<file path="src/rtl/count_sequencer.sv">
// Run/pause/clear sequencer for the slow display counter: owns the count-rate
// prescaler and steps a WIDTH-bit count up/down with wrap or one-shot stop.
module count_sequencer #(
    parameter int unsigned WIDTH    = 24,
    parameter int unsigned PERIOD   = 100000000,
    parameter int unsigned MAXCOUNT = (2**WIDTH) - 1
) (
    input  logic             clk,
    input  logic             rst,
    input  logic             start,
    input  logic             stop,
    input  logic             clear,
    input  logic             load,
    input  logic [WIDTH-1:0] load_value,
    input  logic             dir,
    input  logic             oneshot,
    output logic [WIDTH-1:0] count,
    output logic             tick,
    output logic             wrap,
    output logic [1:0]       state,
    output logic             running
);

    localparam int unsigned PW = $clog2(PERIOD);
    localparam logic [WIDTH-1:0] MAXV  = WIDTH'(MAXCOUNT);
    localparam logic [PW-1:0]    PLAST = PW'(PERIOD - 1);

    typedef enum logic [1:0] {
        S_IDLE  = 2'd0,
        S_RUN   = 2'd1,
        S_PAUSE = 2'd2,
        S_DONE  = 2'd3
    } state_t;

    state_t           state_q, state_d;
    logic [WIDTH-1:0] count_q, count_d;
    logic [PW-1:0]    presc_q, presc_d;
    logic             tick_q, tick_d;
    logic             wrap_q, wrap_d;
    logic             running_q;
    logic             step_c;
    logic             term_c;

    // A step is due only when no higher-priority command claims the cycle.
    assign step_c = (state_q == S_RUN) && (presc_q == PLAST) && !clear && !load && !stop;
    assign term_c = dir ? (count_q == '0) : (count_q == MAXV);

    always_ff @(posedge clk) begin
        if (rst) begin
            state_q   <= S_IDLE;
            count_q   <= '0;
            presc_q   <= '0;
            tick_q    <= 1'b0;
            wrap_q    <= 1'b0;
            running_q <= 1'b0;
        end else begin
            state_q   <= state_d;
            count_q   <= count_d;
            presc_q   <= presc_d;
            tick_q    <= tick_d;
            wrap_q    <= wrap_d;
            running_q <= (state_d == S_RUN);
        end
    end

    // Next-state: commands in priority order, then the one-shot terminal step.
    always_comb begin
        state_d = state_q;
        if (clear) begin
            state_d = S_IDLE;
        end else if (load) begin
            if (state_q == S_DONE) state_d = S_PAUSE;
        end else if (stop) begin
            if (state_q == S_RUN) state_d = S_PAUSE;
        end else if (start && (state_q != S_RUN)) begin
            state_d = S_RUN;
        end else if (step_c && term_c && oneshot) begin
            state_d = S_DONE;
        end
    end

    // Datapath: count, prescaler and step pulses.
    always_comb begin
        count_d = count_q;
        presc_d = presc_q;
        tick_d  = 1'b0;
        wrap_d  = 1'b0;
        if (clear) begin
            count_d = '0;
            presc_d = '0;
        end else if (load) begin
            count_d = (load_value > MAXV) ? MAXV : load_value;
            presc_d = '0;
        end else if (stop) begin
            presc_d = presc_q;
        end else if (start && (state_q != S_RUN)) begin
            // Restarting from DONE begins a fresh sweep from the far end.
            if (state_q == S_DONE) begin
                count_d = dir ? MAXV : '0;
                presc_d = '0;
            end
        end else if (step_c) begin
            presc_d = '0;
            tick_d  = 1'b1;
            if (term_c) begin
                wrap_d = 1'b1;
                if (!oneshot) count_d = dir ? MAXV : '0;
            end else begin
                count_d = dir ? (count_q - WIDTH'(1)) : (count_q + WIDTH'(1));
            end
        end else if (state_q == S_RUN) begin
            presc_d = presc_q + PW'(1);
        end
    end

    assign count   = count_q;
    assign tick    = tick_q;
    assign wrap    = wrap_q;
    assign state   = state_q;
    assign running = running_q;

endmodule

</file>
<file path="config.mk">
export PLATFORM = asap7
export DESIGN_NAME = count_sequencer
export DESIGN_NICKNAME = d
export VERILOG_FILES = /design/src/rtl/count_sequencer.sv
export SDC_FILE = /design/constraint.sdc
export NUM_CORES = 1
export LEC_CHECK = 0
export ABC_AREA = 1
export BUFFER_PORTS_ARGS = -buffer_cell BUFx3_ASAP7_75t_R
export CORE_UTILIZATION = 65
export CORNER = WC
export DETAILED_ROUTE_END_ITERATION = 12
export PLACE_DENSITY = 0.94
export REMOVE_ABC_BUFFERS = 1
export SLEW_MARGIN = 25
export SYNTH_ARGS = -nofsm -noshare
export SYNTH_HDL_FRONTEND = slang
export SYNTH_SLANG_ARGS = --single-unit
</file>
<file path="constraint.sdc">
# times in ps, capacitances in fF
create_clock -name clk -period 1510 [get_ports clk]
set_input_delay 226.5 -clock clk [delete_from_list [all_inputs] [get_ports clk]]
set_output_delay 226.5 -clock clk [all_outputs]
set_load 1 [all_outputs]
</file>
==> results.txt, run 1 <==
Status: finished, final reports clean
RR Startpoint: state[1]
R2R cell count: 11
Max-slew headroom: 36.09%
Clock root buffer master: BUFx4
Cell Area, Synth: 75.36 um^2
Fmax: 1271 MHz
Unrepaired setup endpoints after global routing: no
Setup ws final: 722.9 ps
Global-route usage over all layers: 11.60%
Hold/Removal Path Class: reg -> reg
Filler cells: 547
Worst R2R End: count[4]
Maxcap violations: 0
Synth Flop Type: DFFHQNx1
Largest fanout on the critical path: 18
# DRC: 0
Antenna Cells: 0
Area delta synth->final: 8.899%
Yosys top cell area share: 21.67%
Final ANT Viol Nets: 0
Row cnt: 39
Vias in the first global route: 5523
Die Y: 12.77 um
Max Clock Skew: 9.025 ps
Critical Path Sink Type: flop
Multi-input gate area: 51.93 um^2
Synth cell count leaders: 98 x INVx1, 98 x NAND2x1, 88 x NOR2x1
Register area share after synthesis: 21.67%
Max incr delay on CP: 117 ps
Initial Util: 66.94%
I/O pin count: 61
Die W: 12.77 um
Hold Path Sink: presc_q[7]
Worst-path clk slew: 50 ps
Ys async rst share: 0%
Final wirelength: 1527 um
Slowest cell on crit path: BUFx2
DR vias/cell: 7.044
Port Buf Inserts: 60
H-tree depth: 2
Latest clock arrival within the worst-skew pair: 91 ps
Core Region: 112.6 um^2
Final Wtd Congestion: 0.5731
Hold-fix buffers, CTS: 0
Final Hold Viols: 0
Synth warn: 1
Least-Margin Pin Slew: 204.5 ps
CP arrival: 870 ps
Dpl hpwl: 1239 um
Fraction of layout cells with a size suffix above 1: 25.14%
Syn Area/Cell: 0.1100 um^2
First-pass GRT wire length: 2517 um
Final nets: 764
Critical Path RT: 1593 ps
Synth Instances: 685
Worst ir drop on vdd: 569.5 uV
Synth area leaders: DFFHQNx1 22%, NAND2x1 11%, NOR2x1 10%, AOI21x1 10%, OAI21x1 7.7%
Cell Pwr Density: 1062 nW/um^2
Distinct cells, synth: 32
Setup TNS: 0 ps
Dpl ws: 637.3 ps
Hold path depth: 2
Clock Path Buffers: 2
Hold_sp: presc_q[7]
Post-DP Area: 80.96 um^2
DR vias: 5706
Post-CTS Resized: 0
Final instance area: 82.07 um^2
Setup CP Type: in -> reg
Die area: 163.0 um^2
DRT Pass-1 Iters: 3
Leading area contributor after synthesis: DFFHQNx1
TritonCTS Buffers: 5
Worst R2R Setup Slack: 731 ps
FF+latch area: 16.33 um^2
Clk sink count: 56
#FFs+latches synth: 56
Setup violators final: 0
Post-CTS setup buffers: 0
DR iter-0 viols: 101
Largest net degree at the start of global routing: 26
Leakage power: 938.1 nW
Crit path cell chain: BUFx3 > INVx1 > NOR2x2 > INVx2 > OAI21x1 > NAND2x1 > OAI21x1 > BUFx2 > INVx2 > NAND2x1 > AOI21x1
CTS tree: done
Startpoint class of the critical path: input pin
Final clock period utilization by the worst path: 52.13%
Routed len/inst: 1.885 um
Max Slew Vio Count: 0
Min cycle time layout: 787.1 ps
GRT overflow: 0
==> worst max-delay path: cells and delay by family <==
family / cells / cell delay, ps
buffers and inverters: 5 / 320
AO/OA/AOI/OAI: 3 / 166
AND/OR/NAND/NOR: 3 / 144
==> placed cells by master, fill, tap and decap left out, types with 2 or more instances in the layout <==
master and instances:
INVx2 9, OR2x2 5, AOI21x1 65, NOR2x1 88, OA211x2 3, XOR2x2 15
BUFx3 60, AND2x2 25, XNOR2x2 17, AO21x1 26, AND4x1 6, DFFHQNx1 56
NOR2x2 3, OAI21x1 50, NAND3x1 16, OR3x1 9, BUFx4 5, INVx1 98
AND3x1 24, OA21x2 33, AOI22x1 2, NOR3x1 4, BUFx2 5, NAND2x1 98
AOI211x1 2
==> logic make-up after synthesis <==
group | synth area share (%)
AOI/OAI and AO/OA | 26.79
xor gates and xnor gates | 6.810
adders and majority gates | 0.2708
buffers and inverters | 9.422
DFF | 21.67
and+or+nand+nor | 35.04
==> where the power goes <==
group          leakage, nW  internal, mW  switching, mW
logic                  778        0.0124         0.0176
registers              144        0.0352        0.00133
clock network         15.3       0.00783         0.0118
total                  938        0.0554         0.0308
==> area by class of cell <==
type                            instances  area share, %
Multi-Input combinational cell        496          63.28
Clock inverter                          1         0.3908
Timing Repair Buffer                   64          6.751
Inverter                              108          5.951
Sequential cell                        56          19.90
Clock buffer                            7         0.9593
Tap cell                               78          2.771
==> worst max path at each step <==
stage / to / from / slack, ps
after global placement: count[0] / start / 658
after floorplan: count[0] / start / 728
after global routing: count[4] / start / 704
after CTS: count[0] / start / 730
after detailed placement: count[0] / start / 637
final: count[4] / start / 723
==> flip-flops by register name, summed over array words and instances (netlist names) <==
| signal | flops |
|---|---|
| tick | 1 |
| wrap | 1 |
| state | 2 |
| running | 1 |
| presc_q | 27 |
| count | 24 |
==> through the flow <==
step | cells | power [mW] | util, % | hold slack, ps
6_report | 810 | 0.08712 | 72.90 | 98.46
5_1_grt | 810 | 0.08955 | 72.90 | 99.78
4_1_cts | 810 | 0.08685 | 72.90 | 98.85
3_5_place_dp | 802 | 0.06868 | 71.91 | 97.74
3_3_place_gp | 802 | 0.06816 | 71.91 | 96.18
2_1_floorplan | 660 | 0.06243 | - | 92.64
==> per-layer routing <==
layer	part of all wire, %	routed length (um)	vias up	GRT usage (%)
M6	0	0	0	0
M7	0	0	-	0
M4	8.7	133	58	2.380
M3	53	811	331	25.67
M2	34	525	3045	24.54
M5	3.7	56	0	3.436
M1	-	-	2272	-
Power figures use the tool's default switching activity.
==> inputs of run 2 (changes only) <==
CORE_UTILIZATION = 60   (was 65)
PLACE_DENSITY = 0.89   (was 0.94)
clock period = 796 ps   (was 1510 ps; I/O delays follow)
==> run 2 against run 1 <==
- worst hold slack got worse by 48 ps
- global-route usage decreased by 0.70 points
- flip-flop and latch count unchanged
- die area increased by 7.0%
- count of clock-buffer cells in the layout decreased by 1
- clock power increased by 69%
- non-clock buffer count increased by 2
- sequential share of layout area about the same
- final area about the same
- first-iteration DRC count decreased by 44%
- combinational power increased by 87%
- critical path depth decreased by 2
- highest routed layer unchanged
==> results.txt, run 2 (synthesis gave the netlist of run 1 again) <==
Most frequent CP cell: INVx2
Filler cells: 664
Hold_sp: rst
# DRC: 0
Critical Path RT: 883 ps
Clk pwr share: 20.8%
Max Slew Vio Count: 0
Hold-fix buffers, CTS: 0
Clock root buffer master: BUFx4
Setup violators final: 0
Largest net degree at the start of global routing: 26
Hold/Removal Path Class: in -> reg
Startpoint class of the critical path: flop
Dpl hpwl: 1235 um
Net Switching: 0.05795 mW
Vias in the first global route: 5559
Port Buf Inserts: 60
I/O pin count: 61
M4 wire length: 149 um
Unrepaired setup endpoints after global routing: no
DR vias/cell: 6.955
CP delay by family, top: buffers and inverters
Commonest cells after routing, fill and taps aside: 98 x INVx1, 98 x NAND2x1, 88 x NOR2x1, 65 x AOI21x1, 60 x BUFx3
RR Startpoint: state[1]
Die W: 13.21 um
First-pass GRT wire length: 2522 um
Antenna Cells: 0
Cell Pwr Density: 1957 nW/um^2
Final Wtd Congestion: 0.5770
DRT Pass-1 Iters: 4
Sw frac: 36.12%
Setup TNS: 0 ps
Max incr delay on CP: 96 ps
Worst ir drop on vdd: 1299 uV
Initial Util: 60.91%
Die area: 174.4 um^2
DR iter-0 viols: 57
Max-slew headroom: 40.21%
Largest fanout on the critical path: 18
Clock Path Buffers: 2
Final wirelength: 1522 um
H-tree depth: 2
Global-route usage over all layers: 10.91%
GRT overflow: 0
Critical Path Sink Type: flop
Final nets: 766
Status: finished, final reports clean
Critical Path Source: state[1]
DR vias: 5675
TritonCTS Buffers: 5
Final total power: 0.1604 mW
Max FFs per register: 27
Post-CTS Resized: 0
M3 Wirelength: 812 um
Final Hold Viols: 0
Area delta synth->final: 8.802%
Combinational Power Share: 35.9%
Latest clock arrival within the worst-skew pair: 91 ps
FF+latch area: 16.33 um^2
Maxcap violations: 0
Clk sink count: 56
Register with the most flip-flops: presc_q
Routed len/inst: 1.865 um
Post-CTS setup buffers: 0
Slowest cell on crit path: DFFHQNx1
Die Y: 13.21 um
Final ANT Viol Nets: 0
Multi-input gate area: 51.93 um^2
Core Region: 123.7 um^2
DRT M2 WL: 514 um
Row cnt: 41
Setup CP Type: reg -> reg
Fmax: 1773 MHz
P_int: 0.1016 mW
Fraction of layout cells with a size suffix above 1: 25.34%
Final clock period utilization by the worst path: 70.86%
Least-Margin Pin Slew: 191.3 ps
Seq pwr share: 43.4%
CTS tree: done
Worst-path clk slew: 50 ps
Worst path buffer plus inverter count: 4
Crit path cell chain: INVx2 > NOR2x2 > NOR2x2 > INVx2 > BUFx2 > NAND2x1 > NAND3x1 > INVx2 > AOI21x1
Max Clock Skew: 8.106 ps
Min cycle time layout: 564.0 ps
Leakage power: 937.0 nW
CP arrival: 651 ps
## run 2: changes by cell type in the layout (fill, tap and decap cells not counted), sizes merged
cell and change:
BUF +1, CKINVDC -1, INV +2
## run 2: cell type report
type,count,area share [%]
clock inverter,2,0.2312
clock buffer,6,0.7112
tap,82,2.916
multi-input combinational,496,63.34
timing repair buffer,66,6.935
sequential,56,19.91
inverter,108,5.957
## run 2: worst paths after layout
check                     end  slack [ps]  cells after the start
setup / recovery    count[12]         232                      9
hold / removal       state[1]          50                      3
setup reg to reg    count[12]         232                      9
hold reg to reg   presc_q[20]          99                      1
## run 2: worst reg2reg max path: cells and delay by family (launching register included)
kind	cells	stage delay, ps
AND/OR/NAND/NOR	4	201
buffers and inverters	4	221
flip-flops	1	96
AO/OA/AOI/OAI	1	43
## run 2: power by group through the flow
stage | combinational, mW | clock [mW] | sequential (mW)
3_5_place_dp | 0.0572 | 0 | 0.0724
2_1_floorplan | 0.0457 | 0 | 0.0720
3_3_place_gp | 0.0564 | 0 | 0.0724
4_1_cts | 0.0574 | 0.0336 | 0.0695
6_report | 0.0575 | 0.0333 | 0.0696
5_1_grt | 0.0602 | 0.0356 | 0.0697
## run 2: metrics by stage
step	hold WS (ps)	setup WS, ps	utilization, %	std cells	area (um^2)
5_1_grt	45.76	211.7	66.27	816	82.00
3_3_place_gp	97.09	166.8	65.64	808	81.23
6_report	50.06	232.0	66.27	816	82.00
4_1_cts	49.63	236.3	66.27	816	82.00
3_5_place_dp	98.47	155.2	65.64	808	81.23
2_1_floorplan	92.64	115.2	-	660	73.15
## run 2: routing by layer
metal	up-vias	part of all wire, %	global-route usage (%)
M1	2276	-	-
M6	0	0	0
M5	0	3.0	3.069
M7	-	0	0
M2	3010	34	23.36
M4	48	9.8	2.215
M3	341	53	24.02
==> inputs of run 3 (changes only) <==
clock period = 570 ps   (was 796 ps; I/O delays follow)
==> run 3 against run 2 <==
- sequential share of layout area is 0.19 points lower
- clock power rose by 40%
- critical endpoint is now count[22]
- global-route usage increased by 0.11 points
==> results.txt, run 3 (synthesis gave the netlist of run 1 again) <==
Final clock period utilization by the worst path: 93.10%
Die area: 174.4 um^2
I/O pin count: 61
Slowest cell on crit path: DFFHQNx1
Filler cells: 636
Max Clock Skew: 7.953 ps
Initial Util: 60.91%
Max-slew headroom: 51.74%
Min cycle time layout: 530.7 ps
M4 Usage GRT: 2.418%
Latest clock arrival within the worst-skew pair: 91 ps
Unrepaired setup endpoints after global routing: no
Routed len/inst: 1.868 um
Placed Cells: 817
Busiest grt layer: M3
Post-CTS Resized: 0
Layout Utilization: 66.90%
Worst ir drop on vdd: 2082 uV
H-tree depth: 2
Max incr delay on CP: 125 ps
TritonCTS Buffers: 5
R2R cell count: 11
Largest fanout on the critical path: 6
Final ANT Viol Nets: 0
Worst path buffer plus inverter count: 2
Port Buf Inserts: 60
Final wirelength: 1541 um
Maxcap violations: 0
Worst-path clk slew: 49 ps
Critical Path RT: 639 ps
# DRC: 0
CTS tree: done
DRT Pass-1 Iters: 4
Final hold slack: 18.54 ps
CP delay by family, top: compound AO/OA/AOI/OAI gates
DR vias: 5699
Hold-fix buffers, CTS: 0
Leakage power: 950.5 nW
Die W: 13.21 um
FF+latch area: 16.33 um^2
Post-Layout Cell Count: 825
Die Y: 13.21 um
Vias in the first global route: 5607
Fraction of layout cells with a size suffix above 1: 26.24%
Max Slew Vio Count: 0
Final Hold Viols: 0
Crit path cell chain: INVx1 > FAx1 > INVx1 > NAND2x1 > NOR2x1 > AOI21x1 > OAI21x1 > AOI21x1 > OR2x2 > NAND2x1 > AOI21x1
Max FFs per register: 27
Setup violators final: 0
Setup CP Type: reg -> reg
CP arrival: 600 ps
GRT overflow: 0
Area delta synth->final: 9.847%
Startpoint class of the critical path: flop
DR iter-0 viols: 93
Row cnt: 41
Commonest cells after routing, fill and taps aside: 98 x INVx1, 98 x NAND2x1, 88 x NOR2x1, 65 x AOI21x1, 61 x BUFx3
Clk sink count: 56
Clock Path Buffers: 2
Grt M3 use: 24.82%
Multi-input gate area: 51.93 um^2
Hold/Removal Path Class: in -> reg
Largest net degree at the start of global routing: 24
Post-CTS setup buffers: 0
Fmax: 1884 MHz
Final Wtd Congestion: 0.5747
M2 Use GR: 22.75%
Critical Path Sink Type: flop
Least-Margin Pin Slew: 154.4 ps
Cell Pwr Density: 2715 nW/um^2
Dpl hpwl: 1264 um
Core Region: 123.7 um^2
Final nets: 775
Hold path depth: 3
First-pass GRT wire length: 2543 um
Clock root buffer master: BUFx4
DR vias/cell: 6.908
Most frequent CP cell: AOI21x1
Global-route usage over all layers: 11.02%
Status: finished, final reports clean
Antenna Cells: 0
Register with the most flip-flops: presc_q
CP Depth: 11
run 3: cell count changes in the layout (fill, tap and decap cells not counted):
cell    before  now
BUFx2        7   13
BUFx3       60   61
BUFx5        0    1
BUFx6f       0    1
run 3: worst paths after layout:
kind,from,endpoint,slack [ps]
worst max register to register,count[1],count[22],39
worst min register to register,presc_q[7],presc_q[7],99
worst max-delay path,count[1],count[22],39
worst min-delay path,rst,state[1],19
run 3: routing by layer:
metal	vias to the layer above	wire (um)	share of wire, %
M1	2294	-	-
M2	3029	532	35
M3	322	831	54
M4	54	129	8.4
M5	0	48	3.1
M6	0	0	0
M7	-	0	0
run 3: power breakdown:
| part | internal [mW] | switching, mW |
|---|---|---|
| logic | 0.0336 | 0.0468 |
| registers | 0.0934 | 0.00355 |
| clock network | 0.0156 | 0.0309 |
| total | 0.143 | 0.0813 |
run 3: through the flow:
step           setup TNS (ps)  area [um^2]  total power [mW]  worst slack [ps]
3_3_place_gp                0        82.01            0.1805             50.14
6_report                    0        82.79            0.2247             39.35
5_1_grt                     0        82.79            0.2322             17.79
3_5_place_dp                0        82.01            0.1816             43.76
4_1_cts                     0        82.79            0.2252             43.00
2_1_floorplan           -1825        73.15            0.1641            -110.9
run 3: area by class of cell:
cell class | instances | share of cell area, %
Tap cell | 82 | 2.888
Sequential cell | 56 | 19.73
Multi-Input combinational cell | 496 | 62.73
Clock inverter | 2 | 0.2290
Timing Repair Buffer | 75 | 7.820
Clock buffer | 6 | 0.7045
Inverter | 108 | 5.900
run 3: worst reg2reg max path: cells and delay by family, from the launching register on:
family	cells	stage delay, ps
adder cells (fa/ha/maj)	1	57
flip-flops	1	125
AO/OA/AOI/OAI	4	127
AND/OR/NAND/NOR	4	115
buffers and inverters	2	89
